The PDK used here is IHP SG13G2 with a modified .lib file: the timing, capacitance and power values were changed, while the .lef, .gds and wire RC files are unchanged. All results below are for the modified .lib, and differ from what the original PDK gives.

[config.mk]
export PLATFORM = ihp-sg13g2
export DESIGN_NAME = multi_debouncer
export DESIGN_NICKNAME = d
export VERILOG_FILES = /design/src/rtl/multi_debouncer.sv
export SDC_FILE = /design/constraint.sdc
export NUM_CORES = 1
export LEC_CHECK = 0
export ABC_CLOCK_PERIOD_IN_PS = 800
export BUFFER_PORTS_ARGS = -buffer_cell sg13g2_buf_2
export CAP_MARGIN = 5
export CORE_ASPECT_RATIO = 1.4
export CORE_MARGIN = 24
export CORE_UTILIZATION = 38
export DETAILED_ROUTE_END_ITERATION = 6
export GPL_TIMING_DRIVEN = 0
export LIB_FILES = /design/modified/sg13g2_stdcell_typ_1p20V_25C.lib
export PLACE_DENSITY = 0.54
export SETUP_SLACK_MARGIN = 0.2
export SLEW_MARGIN = 20
export SYNTH_ARGS = -nofsm -noshare
export SYNTH_HDL_FRONTEND = slang
export SYNTH_SLANG_ARGS = --single-unit
[constraint.sdc]
create_clock -name clk -period 0.8 [get_ports clk]
set_input_delay 0.16 -clock clk [delete_from_list [all_inputs] [get_ports clk]]
set_output_delay 0.16 -clock clk [all_outputs]
set_load 0.005 [all_outputs]
[src/rtl/multi_debouncer.sv]
`default_nettype none
// ============================================================================
// Module  : multi_debouncer
// Brief   : N-channel switch debouncer: per-channel synchronizer, STABLE/PENDING
//           debounce FSM, registered rise/fall pulses and selectable one-shot.
// Rev     : 1.0
// ============================================================================
module multi_debouncer #(
  parameter int N_CH        = 4,
  parameter int DELAY_CYC   = 10,
  parameter int SYNC_STAGES = 2,
  parameter int EDGE_MODE   = 0
) (
  input  logic            clk,
  input  logic            nrst,
  input  logic            en,
  input  logic [N_CH-1:0] sw,
  output logic [N_CH-1:0] level,
  output logic [N_CH-1:0] rise,
  output logic [N_CH-1:0] fall,
  output logic [N_CH-1:0] one_shot,
  output logic            any_event
);

  localparam int            CW         = $clog2(DELAY_CYC + 1);
  localparam logic [CW-1:0] C_CNT_LAST = CW'(DELAY_CYC - 1);

  typedef enum logic {
    ST_STABLE  = 1'b0,
    ST_PENDING = 1'b1
  } state_t;

  genvar gi;
  generate
    for (gi = 0; gi < N_CH; gi++) begin : g_ch
      logic [SYNC_STAGES-1:0] sync_q;
      logic                   s;
      state_t                 state_q;
      logic [CW-1:0]          cnt_q;
      logic                   level_q;
      logic                   rise_q;
      logic                   fall_q;

      // Synchronizer keeps shifting even while the counters are disabled.
      always_ff @(posedge clk or negedge nrst) begin
        if (!nrst) begin
          sync_q <= '0;
        end else begin
          sync_q <= {sync_q[SYNC_STAGES-2:0], sw[gi]};
        end
      end

      assign s = sync_q[SYNC_STAGES-1];

      always_ff @(posedge clk or negedge nrst) begin
        if (!nrst) begin
          state_q <= ST_STABLE;
          cnt_q   <= '0;
          level_q <= 1'b0;
          rise_q  <= 1'b0;
          fall_q  <= 1'b0;
        end else begin
          rise_q <= 1'b0;
          fall_q <= 1'b0;
          if (!en) begin
            state_q <= ST_STABLE;
            cnt_q   <= '0;
          end else begin
            case (state_q)
              ST_STABLE: begin
                if (s != level_q) begin
                  if (DELAY_CYC == 1) begin
                    level_q <= s;
                    rise_q  <= s;
                    fall_q  <= ~s;
                  end else begin
                    state_q <= ST_PENDING;
                    cnt_q   <= CW'(1);
                  end
                end
              end
              ST_PENDING: begin
                if (s == level_q) begin
                  state_q <= ST_STABLE;
                  cnt_q   <= '0;
                end else if (cnt_q == C_CNT_LAST) begin
                  // Pulse lands in the same cycle the new level becomes visible.
                  level_q <= s;
                  rise_q  <= s;
                  fall_q  <= ~s;
                  state_q <= ST_STABLE;
                  cnt_q   <= '0;
                end else begin
                  cnt_q <= cnt_q + CW'(1);
                end
              end
            endcase
          end
        end
      end

      assign level[gi] = level_q;
      assign rise[gi]  = rise_q;
      assign fall[gi]  = fall_q;
    end
  endgenerate

  generate
    if (EDGE_MODE == 0) begin : g_os_rise
      assign one_shot = rise;
    end else if (EDGE_MODE == 1) begin : g_os_fall
      assign one_shot = fall;
    end else begin : g_os_both
      assign one_shot = rise | fall;
    end
  endgenerate

  assign any_event = |one_shot;

endmodule
`default_nettype wire

[ihp-sg13g2_excerpts/config.mk]
# Excerpt of ihp-sg13g2/config.mk
# The design's config.mk overrides what is set with ?=.
export DONT_USE_CELLS += \
sg13g2_lgcp_1 \
sg13g2_sighold \
sg13g2_slgcp_1 \
sg13g2_dfrbp_2
export IO_PLACER_V ?= Metal2
export IO_PLACER_H ?= Metal3
export CORE_MARGIN ?= 17.5
export PLACE_DENSITY ?= 0.65
export MIN_ROUTING_LAYER    ?= Metal2
export MAX_ROUTING_LAYER    ?= Metal5
[ihp-sg13g2_excerpts/tech.lef]
# Excerpt of ihp-sg13g2/lef/sg13g2_tech.lef
LAYER Metal2
  TYPE ROUTING ;
  DIRECTION VERTICAL ;
  PITCH 0.48 ;
  WIDTH 0.20 ;
END Metal2
LAYER Metal3
  TYPE ROUTING ;
  DIRECTION HORIZONTAL ;
  PITCH 0.42 ;
  WIDTH 0.20 ;
END Metal3
LAYER Metal4
  TYPE ROUTING ;
  DIRECTION VERTICAL ;
  PITCH 0.48 ;
  WIDTH 0.20 ;
END Metal4
LAYER Metal5
  TYPE ROUTING ;
  DIRECTION HORIZONTAL ;
  PITCH 0.42 ;
  WIDTH 0.20 ;
END Metal5
# Excerpt of ihp-sg13g2/lef/sg13g2_stdcell.lef
SITE CoreSite
  CLASS CORE ;
  SIZE 0.48 BY 3.78 ;
END CoreSite
[ihp-sg13g2_excerpts/setRC.tcl]
# Excerpt of ihp-sg13g2/setRC.tcl
# kohm/um and pF/um, for estimates until the routed wires are extracted.
set_layer_rc -layer Metal2 -resistance 2.53519E-03 -capacitance 1.69121E-04
set_layer_rc -layer Metal3 -resistance 1.54329E-03 -capacitance 1.82832E-04
set_layer_rc -layer Metal4 -resistance 6.31424E-04 -capacitance 1.66454E-04
set_layer_rc -layer Metal5 -resistance 6.84051E-04 -capacitance 8.57431E-05
set_wire_rc -signal -resistance 2.07259E-03 -capacitance 1.73072E-04
set_wire_rc -clock -resistance 2.48603E-03 -capacitance 1.44812E-04
[ihp-sg13g2_excerpts/modified/cells.lib]
/* modified .lib (not the original values) */
/* Excerpt of the modified library that the flow read. It holds, for a selection of cell families,
   the type with the most instances after synthesis. Some cells of the worst setup path after layout
   are included. Delay tables are given for some arcs of that path, cut to the rows and columns near
   its slews and loads. The other tables are samples, cut to their first index points. Other cells,
   attributes and tables are omitted. */
/* /design/modified/sg13g2_stdcell_typ_1p20V_25C.lib (modified) */
library (sg13g2_stdcell_typ_1p20V_25C) {
  delay_model : table_lookup;
  capacitive_load_unit (1,pf);
  leakage_power_unit : "1pW";
  time_unit : "1ns";
  voltage_unit : "1V";
  input_threshold_pct_fall : 50;
  input_threshold_pct_rise : 50;
  nom_voltage : 1.2;
  output_threshold_pct_fall : 50;
  output_threshold_pct_rise : 50;
  slew_lower_threshold_pct_fall : 20;
  slew_lower_threshold_pct_rise : 20;
  slew_upper_threshold_pct_fall : 80;
  slew_upper_threshold_pct_rise : 80;
  power_lut_template (POWER_7x7ds1) {
    variable_1 : input_transition_time;
    variable_2 : total_output_net_capacitance;
  }
  lu_table_template (TIMING_DELAY_7x7ds1) {
    variable_1 : input_net_transition;
    variable_2 : total_output_net_capacitance;
  }
  power_lut_template (passive_POWER_7x1ds1) {
    variable_1 : input_transition_time;
  }
  cell (sg13g2_a21oi_1) {
    area : 9.072;
    cell_leakage_power : 66.3967;
    pin (Y) {
      direction : "output";
      function : "!((A1*A2)+B1)";
    }
    pin (A1) {
      direction : "input";
      capacitance : 0.00253169;
    }
    pin (A2) {
      direction : "input";
      capacitance : 0.00256157;
    }
    pin (B1) {
      direction : "input";
      capacitance : 0.00241776;
    }
  }
  cell (sg13g2_a21oi_2) {
    area : 14.5152;
    pin (Y) {
      direction : "output";
      function : "!((A1*A2)+B1)";
      timing () {
        related_pin : "A1";
        timing_sense : negative_unate;
        timing_type : combinational;
        cell_fall (TIMING_DELAY_7x7ds1) {
          index_1 ("0.0186, 0.0966");
          index_2 ("0.001, 0.0468, 0.078");
          values ( \
            "0.0292365, 0.108239, 0.160238", \
            "0.0516164, 0.142285, 0.194657" \
          );
        }
      }
    }
    pin (A1) {
      direction : "input";
      capacitance : 0.00488295;
    }
    pin (A2) {
      direction : "input";
      capacitance : 0.00510744;
    }
    pin (B1) {
      direction : "input";
      capacitance : 0.00473769;
    }
  }
  cell (sg13g2_and3_1) {
    area : 12.7008;
    cell_leakage_power : 87.9972;
    pin (X) {
      direction : "output";
      function : "(A*B*C)";
      timing () {
        related_pin : "A";
        timing_sense : positive_unate;
        timing_type : combinational;
        cell_rise (TIMING_DELAY_7x7ds1) {
          index_1 ("0.0186, 0.0966");
          index_2 ("0.001, 0.0234, 0.039");
          values ( \
            "0.0890014, 0.163853, 0.207376", \
            "0.120483, 0.19584, 0.239648" \
          );
        }
      }
    }
    pin (A) {
      direction : "input";
      capacitance : 0.0019525;
    }
    pin (B) {
      direction : "input";
      capacitance : 0.0019361;
    }
    pin (C) {
      direction : "input";
      capacitance : 0.00194231;
    }
  }
  cell (sg13g2_buf_1) {
    area : 7.2576;
    cell_leakage_power : 62.8807;
    pin (X) {
      direction : "output";
      function : "A";
      timing () {
        related_pin : "A";
        timing_sense : positive_unate;
        timing_type : combinational;
        cell_rise (TIMING_DELAY_7x7ds1) {
          index_1 ("0.0186, 0.0966, 0.174, 0.3294");
          index_2 ("0.001, 0.0234");
          values ( \
            "0.0362817, 0.08418", \
            "0.0605712, 0.108936", \
            "0.0757652, 0.124669", \
            "0.0970228, 0.147974" \
          );
        }
      }
    }
    pin (A) {
      direction : "input";
      capacitance : 0.00176544;
    }
  }
  cell (sg13g2_dfrbpq_1) {
    area : 48.9888;
    cell_leakage_power : 541.147;
    pin (Q) {
      direction : "output";
      function : "IQ";
    }
    pin (CLK) {
      direction : "input";
      capacitance : 0.00318513;
      internal_power () {
        rise_power (passive_POWER_7x1ds1) {
          index_1 ("0.0186, 0.0966, 0.174");
          values ( \
            "0.0159074, 0.0153511, 0.0153891" \
          );
        }
      }
    }
    pin (D) {
      direction : "input";
      capacitance : 0.00163256;
    }
    pin (RESET_B) {
      direction : "input";
      capacitance : 0.00584966;
    }
    ff (IQ,IQN) {
      clear : "RESET_B'";
      clocked_on : "CLK";
      next_state : "D";
    }
  }
  cell (sg13g2_dfrbpq_2) {
    area : 50.8032;
    pin (Q) {
      direction : "output";
      function : "IQ";
      timing () {
        related_pin : "CLK";
        timing_sense : non_unate;
        timing_type : rising_edge;
        cell_rise (TIMING_DELAY_7x7ds1) {
          index_1 ("0.0186, 0.0966");
          index_2 ("0.001, 0.0468");
          values ( \
            "0.125609, 0.179434", \
            "0.153771, 0.207589" \
          );
        }
      }
    }
    pin (CLK) {
      direction : "input";
      capacitance : 0.00319592;
    }
    pin (D) {
      direction : "input";
      capacitance : 0.00163677;
    }
    pin (RESET_B) {
      direction : "input";
      capacitance : 0.00590033;
    }
    ff (IQ,IQN) {
      clear : "RESET_B'";
      clocked_on : "CLK";
      next_state : "D";
    }
  }
  cell (sg13g2_inv_1) {
    area : 5.4432;
    cell_leakage_power : 49.1425;
    pin (Y) {
      direction : "output";
      function : "!(A)";
      timing () {
        related_pin : "A";
        timing_sense : negative_unate;
        timing_type : combinational;
        cell_rise (TIMING_DELAY_7x7ds1) {
          index_1 ("0.0186, 0.0966, 0.174");
          index_2 ("0.001, 0.0234");
          values ( \
            "0.0160405, 0.0662196", \
            "0.0310701, 0.0993556", \
            "0.0385783, 0.125603" \
          );
        }
      }
    }
    pin (A) {
      direction : "input";
      capacitance : 0.00286745;
    }
  }
  cell (sg13g2_mux2_1) {
    area : 18.144;
    cell_leakage_power : 128.096;
    pin (X) {
      direction : "output";
      function : "(!S*A0)+(S*A1)";
      timing () {
        related_pin : "A0";
        timing_sense : positive_unate;
        timing_type : combinational;
        cell_rise (TIMING_DELAY_7x7ds1) {
          index_1 ("0.0186, 0.0966");
          index_2 ("0.001, 0.0234");
          values ( \
            "0.074652, 0.141382", \
            "0.108209, 0.175254" \
          );
        }
      }
    }
    pin (A0) {
      direction : "input";
      capacitance : 0.00294738;
    }
    pin (A1) {
      direction : "input";
      capacitance : 0.00305769;
    }
    pin (S) {
      direction : "input";
      capacitance : 0.00535333;
    }
  }
  cell (sg13g2_nand2_1) {
    area : 7.2576;
    cell_leakage_power : 39.8103;
    pin (Y) {
      direction : "output";
      function : "!(A*B)";
      timing () {
        related_pin : "A";
        timing_sense : negative_unate;
        timing_type : combinational;
        cell_rise (TIMING_DELAY_7x7ds1) {
          index_1 ("0.0186, 0.0966, 0.174");
          index_2 ("0.001, 0.0234");
          values ( \
            "0.0184016, 0.0703568", \
            "0.0354015, 0.104906", \
            "0.0438852, 0.132279" \
          );
        }
      }
      internal_power () {
        related_pin : "B";
        rise_power (POWER_7x7ds1) {
          index_1 ("0.0186, 0.0966, 0.174");
          index_2 ("0.001, 0.0234, 0.039");
          values ( \
            "0.00180306, 0.00193944, 0.00191662", \
            "0.00166205, 0.00181361, 0.00181841", \
            "0.00176959, 0.00175661, 0.00179091" \
          );
        }
      }
    }
    pin (A) {
      direction : "input";
      capacitance : 0.0026262;
    }
    pin (B) {
      direction : "input";
      capacitance : 0.00271009;
    }
  }
  cell (sg13g2_nor2b_1) {
    area : 9.072;
    cell_leakage_power : 66.4316;
    pin (Y) {
      direction : "output";
      function : "!(A+!B_N)";
      timing () {
        related_pin : "A";
        timing_sense : negative_unate;
        timing_type : combinational;
        cell_rise (TIMING_DELAY_7x7ds1) {
          index_1 ("0.0186, 0.0966, 0.174");
          index_2 ("0.001, 0.0234");
          values ( \
            "0.0264915, 0.126066", \
            "0.0436906, 0.15252", \
            "0.0529622, 0.177602" \
          );
        }
      }
      internal_power () {
        related_pin : "B_N";
        rise_power (POWER_7x7ds1) {
          index_1 ("0.0186, 0.0966");
          index_2 ("0.001, 0.0234");
          values ( \
            "0.00667974, 0.0069358", \
            "0.00652721, 0.00685497" \
          );
        }
      }
    }
    pin (A) {
      direction : "input";
      capacitance : 0.0026019;
    }
    pin (B_N) {
      direction : "input";
      capacitance : 0.00201668;
    }
  }
  cell (sg13g2_o21ai_1) {
    area : 9.072;
    cell_leakage_power : 86.1152;
    pin (Y) {
      direction : "output";
      function : "!((A1+A2)*B1)";
      timing () {
        related_pin : "A1";
        timing_sense : negative_unate;
        timing_type : combinational;
        cell_rise (TIMING_DELAY_7x7ds1) {
          index_1 ("0.0186, 0.0966, 0.174");
          index_2 ("0.001, 0.0234, 0.039");
          values ( \
            "0.0594889, 0.199028, 0.294576", \
            "0.08486, 0.227868, 0.323668", \
            "0.101357, 0.252551, 0.348701" \
          );
        }
      }
    }
    pin (A1) {
      direction : "input";
      capacitance : 0.003911;
    }
    pin (A2) {
      direction : "input";
      capacitance : 0.0038751;
    }
    pin (B1) {
      direction : "input";
      capacitance : 0.00372317;
    }
  }
  cell (sg13g2_or4_1) {
    area : 14.5152;
    cell_leakage_power : 122.868;
    pin (X) {
      direction : "output";
      function : "(A+B+C+D)";
      timing () {
        related_pin : "A";
        timing_sense : positive_unate;
        timing_type : combinational;
        cell_rise (TIMING_DELAY_7x7ds1) {
          index_1 ("0.0186, 0.0966, 0.174");
          index_2 ("0.001, 0.0234");
          values ( \
            "0.048636, 0.0987775", \
            "0.0796536, 0.129685", \
            "0.101087, 0.152008" \
          );
        }
      }
    }
    pin (A) {
      direction : "input";
      capacitance : 0.00271724;
    }
    pin (B) {
      direction : "input";
      capacitance : 0.00262201;
    }
    pin (C) {
      direction : "input";
      capacitance : 0.00258761;
    }
    pin (D) {
      direction : "input";
      capacitance : 0.0025014;
    }
  }
  cell (sg13g2_xnor2_1) {
    area : 14.5152;
    cell_leakage_power : 112.965;
    pin (Y) {
      direction : "output";
      function : "!(A^B)";
      timing () {
        related_pin : "A";
        timing_sense : non_unate;
        timing_type : combinational;
        cell_rise (TIMING_DELAY_7x7ds1) {
          index_1 ("0.0186, 0.0966, 0.174");
          index_2 ("0.001, 0.0234, 0.039");
          values ( \
            "0.0402531, 0.137947, 0.204497", \
            "0.060634, 0.161751, 0.22857", \
            "0.0732949, 0.182312, 0.249708" \
          );
        }
      }
    }
    pin (A) {
      direction : "input";
      capacitance : 0.00494718;
    }
    pin (B) {
      direction : "input";
      capacitance : 0.00447771;
    }
  }
}
# results with the modified .lib
# ---- Word-level counts from Yosys, hierarchy flattened
# Index checks and enable logic that the tools add are counted.
dict set report classes {
  n_reduce_logical 5
  mux 72
  eq_ne 16
  bitwise_logic 12
  add_sub_neg 4
}
# op n
set ops {}
lappend ops {{$mux W4} 16}
lappend ops {{$mux W1} 48}
lappend ops {{$pmux W4 S2} 4}
lappend ops {{$add A4 B1 Y4 const B} 4}
lappend ops {{$eq A4 B4 Y1 const B} 4}
lappend ops {{$reduce_and A4 Y1} 4}
lappend ops {{$ne A3 B3 Y1 const B} 4}
lappend ops {{$not A1 Y1} 12}
lappend ops {{$pmux W1 S2} 4}
lappend ops {{$eq A1 B1 Y1} 4}
lappend ops {{$ne A1 B1 Y1} 4}
lappend ops {{$reduce_or A4 Y1} 1}
dict set report totals {
  reg_bits 40
  elab_cells 133
  inputBits 7
  out_inout_bits 17
}

# ---- Logic depth before layout (Yosys ltp)
dict set report logic_depth {
  depth_word 5
  depth_mapped 5
  ltp_nobuf 4
}

# ---- Least setup slack after synthesis
# No wires, ideal clock.
dict set report synth_timing {
  kind {input-to-reg}
  from {input port en}
  to {register g_ch[0].cnt_q[3]}
  setup_time_ns 0.090
  arrival_time_ns 0.534
  path_stages 5
  n_path_buf 1
  required_time_ns 0.710
  slack_ns 0.176
  path_cell_list {buf_8 nor2b_1 a21oi_2 mux2_1 a21oi_2}
}
dict set report synth_via {
  elab_chain_len 1
  elab_cells_between_ends 2
  classes_between {eq/ne: 1; mux: 1}
}
# element line_no
set synth_lines {}
lappend synth_lines {{start: declaration} 16} ;# input logic en,
lappend synth_lines {{$ne A3 B3 Y1 (no line) / $mux W4 (equally long branches)} --}
lappend synth_lines {{end signal: assignment} 94} ;# cnt_q <= cnt_q + CW'(1);
lappend synth_lines {{end: declaration} 39} ;# logic [CW-1:0] cnt_q;
# Parallel ways exist; a longest one is shown, timed or not.
# A chain may end at the register's enable or synchronous reset.

# ---- Worst setup path in the final report
dict set report layout_timing {
  from {register g_ch[1].level_q}
  to {register g_ch[1].cnt_q[0]}
}
dict set report layout_via {
  elab_chain_len 4
  elab_cells_between_ends 6
  classes_between {eq/ne: 3; mux: 3}
}
# element line_no
set layout_lines {}
lappend layout_lines {{start: declaration} 40} ;# logic level_q;
lappend layout_lines {{start signal: assignment} 73} ;# level_q <= s;
lappend layout_lines {{start signal: assignment} 88} ;# level_q <= s;
lappend layout_lines {{$eq A1 B1 Y1} 83} ;# if (s == level_q) begin
lappend layout_lines {{$mux W4} 83}
lappend layout_lines {{$pmux W4 S2} 69} ;# case (state_q)
lappend layout_lines {{$mux W4} 65} ;# if (!en) begin
lappend layout_lines {{end signal: assignment} 94}
lappend layout_lines {{end: declaration} 39}
# Parallel ways exist; a longest one is shown, timed or not.

# ---- The excerpt's cells in the synthesized netlist
# cell n total_area_um2
set synth_cells_by_type {}
lappend synth_cells_by_type {dfrbpq_1 40 1959.6}
lappend synth_cells_by_type {nand2_1 18 130.6}
lappend synth_cells_by_type {buf_1 17 123.4}
lappend synth_cells_by_type {inv_1 16 87.1}
lappend synth_cells_by_type {nor2b_1 15 136.1}
lappend synth_cells_by_type {o21ai_1 12 108.9}
lappend synth_cells_by_type {a21oi_1 11 99.8}
lappend synth_cells_by_type {xnor2_1 7 101.6}
lappend synth_cells_by_type {mux2_1 2 36.3}
lappend synth_cells_by_type {a21oi_2 2 29.0}
lappend synth_cells_by_type {and3_1 2 25.4}
lappend synth_cells_by_type {or4_1 1 14.5}
lappend synth_cells_by_type {{types not in the excerpt (16)} 54 593.2}
lappend synth_cells_by_type {total 197 3445.4}

# ---- Cell delays on the worst setup path of the routed design
# Loads are pin plus wire capacitance. Wire resistance can move a delay away from a plain table lookup.
dict set report layout_path_start {
  kind {reg-to-reg}
  launch_clock_arrival_ns 0.1479
}
# cell arc edges wire_delay_in_ns in_slew_ns load_cap_pF arc_delay_ns t_out_ns
set layout_path_arcs {}
lappend layout_path_arcs {dfrbpq_2 CLK->Q rise->rise 0.0000 0.0299 0.0090 0.1390 0.2869}
lappend layout_path_arcs {xnor2_1 A->Y rise->rise 0.0001 0.0247 0.0208 0.1284 0.4154}
lappend layout_path_arcs {buf_1 A->X rise->rise 0.0004 0.1441 0.0041 0.0766 0.4923}
lappend layout_path_arcs {buf_1 A->X rise->rise 0.0000 0.0227 0.0023 0.0404 0.5326}
lappend layout_path_arcs {buf_1 A->X rise->rise 0.0000 0.0145 0.0022 0.0376 0.5703}
lappend layout_path_arcs {buf_1 A->X rise->rise 0.0000 0.0140 0.0057 0.0448 0.6151}
lappend layout_path_arcs {buf_1 A->X rise->rise 0.0001 0.0234 0.0064 0.0493 0.6645}
lappend layout_path_arcs {a21oi_2 A1->Y rise->fall 0.0001 0.0257 0.0026 0.0340 0.6986}
dict set report layout_capture {
  arrival_time_ns 0.6986
  required_time_ns 0.8640
  slack_ns 0.1654
}

# results with the modified .lib
==> out/results.tsv <==
metric	value	unit
synthCells	197	
die_area	20640	µm²
clock_path_buffers	2	
gp_congestion	0.5008	
yosysTopAreaCell	dfrbpq_1	
cts_buffers	9	
cap_violations	0	
cpPeakStageDelay	0.14	ns
crit_required	0.86	ns
track_usage	4.067	%
synth-seq-cells	40	
area_growth_syn_to_layout	29.17	%
final.period_utilization	79.33	%
crit_arrival	0.70	ns
place_hpwl	3.891	mm
slew_headroom	92.24	%
yosys_warnings	1	
path_clk_slew	0.03	ns
nWellTaps	0	
synth.most_common_cell	dfrbpq_1	
cpMostUsedCell	buf_1	
status	complete, no violations	
fin_skew	0.003008	ns
worstSetupPathType	flip-flop to flip-flop	
vias_per_cell	5.249	
ys_top_cells_by_area	dfrbpq_1, nor2b_1, nand2_1	
postSynthAreaPerCell	17.49	µm²
root_buffer	buf_4	
hold_class	input port to flip-flop	
final_area	4451	µm²
maxSlewViolCount	0	
hold_viol	0	
wl	6.013	mm
placed_area	3729	µm²
grt_pass1_wl	9.230	mm
yosysTopAreaCellShare	56.87	%
period_minus_slack	0.6346	ns
fmax	1576	MHz
tightest_slew	0.1947	ns
coreArea	8787	µm²
grt_setup_unrepaired	yes	
first_pass_iters	4	
clk_latency	0.15	ns
synthFlopType	dfrbpq_1	
antenna_found_initial	0	
cts.htree.levels	3	
vias	1517	
first_global_vias	1589	
rows	29	
drive_above_1_share	36.68	%
p_leak	229.3	nW
finalSetupTns	0	ns
cts.sinks	40	
worstPathCellList	xnor2_1 > buf_1 > buf_1 > buf_1 > buf_1 > buf_1 > a21oi_2	
grt.metal2_usage	10.06	%
setup_viol	0	
die_h	160.7	µm
vdd_drop_max	0.007823	V
grt_use_metal3	6.544	%
power.density	1175	nW/µm²
drtAntennaViolNets	0	
num_antenna_cells	0	
port_buffers	22	
nets	298	
drtIter0Drc	95	
drv_fanout	0	
cp-start-kind	flip-flop	
synth.top_cells.by_count	dfrbpq_1, nand2_1, buf_1, inv_1, nor2b_1	
wl_per_cell	20.81	µm
overflow	0	
yosysSeqAreaShare	56.87	%
netlist_area	3446	µm²
metal4_usage	0	%
ios	24	
grt_max_degree	9	
start_util	39.21	%
die_x	128.5	µm
critPathMaxFanout	5	
postCtsHoldBufs	0	
num-fill-cells	505	
drc	0	
cts_tree	done	
ys_types	28	
syn-num-nets	204	
cp-end-kind	flip-flop	
critPathSlowestCell	dfrbpq_2	
busiest_layer	Metal2	
==> placed cells by master, fill, tap and decap left out, drive strengths merged <==
master and n:
nor2b 15, nor4 1, xnor2 7, o21ai 12, nand2b 3, a21oi 13, and2 2, or3 1
nand4 2, nand3 5, nand2 19, buf 112, xor2 3, inv 16, a21o 1, or4 1
mux2 3, and3 2, nor2 11, nor3 13, a22oi 3, dfrbpq 40, nand3b 4
==> critical path, delay by kind of cell (launching register included) <==
kind	cells	cell delay [ns]
xor gates and xnor gates	1	0.13
AOI/OAI and AO/OA	1	0.03
DFF	1	0.14
buffers and inverters	5	0.25
==> area by class of cell <==
class	instances	area, µm²	area share, %
Multi-Input combinational cell	121	1339	30.09
Clock buffer	9	130.6	2.935
Timing Repair Buffer	83	680.4	15.29
Sequential cell	40	1996	44.84
Inverter	16	88.91	1.998
Buffer	20	215.9	4.851
==> layer usage <==
metal	up-vias	share of wire [%]	wire length [µm]
Metal1	858	-	-
Metal2	649	58	3458
Metal3	10	41	2476
Metal4	0	1.3	78
Metal5	-	0	0
==> repair_timing <==
item / in CTS / in global routing
pin swaps: 19 / 21
cloned: 0 / 0
resized for setup: 23 / 41
setup buffers: 35 / 18
setup endpoints to repair: 41 / 51
==> state kept, by name, indices dropped and copies added, names as in the netlist <==
register	count
g_ch.cnt_q	16
g_ch.rise_q	4
g_ch.fall_q	4
g_ch.sync_q	8
g_ch.state_q	4
g_ch.level_q	4
==> through the flow <==
stage	setup slack [ns]	total power [mW]	hold WS, ns	utilization (%)	cells
floorplan	0.1857	4.136	0.1373	-	197
global placement	0.06471	4.197	0.1382	41.77	219
detailed placement	-0.02277	4.211	0.1377	42.43	227
CTS	0.1555	5.205	0.06616	47.51	271
global route	0.1233	5.353	0.05481	50.65	289
finish	0.1654	5.229	0.07404	50.65	289
==> report_power, final <==
group / switching, mW / total, mW / internal, mW
registers: 0.0250 / 4.00 / 3.97
clock network: 0.451 / 0.966 / 0.514
logic: 0.122 / 0.265 / 0.143
==> worst paths after layout <==
check / from / to / slack [ns] / cells after the start
worst min register to register: g_ch[3].sync_q[0]$_DFF_PN0_ / g_ch[3].sync_q[1]$_DFF_PN0_ / 0.14 / 0
worst max register to register: g_ch[1].level_q$_DFFE_PN0P_ / g_ch[1].cnt_q[0]$_DFFE_PN0P_ / 0.17 / 7
worst max-delay path: g_ch[1].level_q$_DFFE_PN0P_ / g_ch[1].cnt_q[0]$_DFFE_PN0P_ / 0.17 / 7
worst min-delay path: sw[1] / g_ch[1].sync_q[0]$_DFF_PN0_ / 0.07 / 1
min in group asynchronous: nrst / g_ch[2].cnt_q[3]$_DFFE_PN0P_ / 0.24 / 2
max in group asynchronous: nrst / g_ch[1].sync_q[0]$_DFF_PN0_ / 0.29 / 4
==> logic make-up after synthesis <==
logic type             share of synthesized area (%)
multiplexers                                   1.632
XOR/XNOR                                       4.213
buffers and inverters                          8.162
flip-flops                                     56.87
AO/OA/AOI/OAI                                  8.212
AND/OR/NAND/NOR                                20.91
Power figures use the tool's default switching activity.
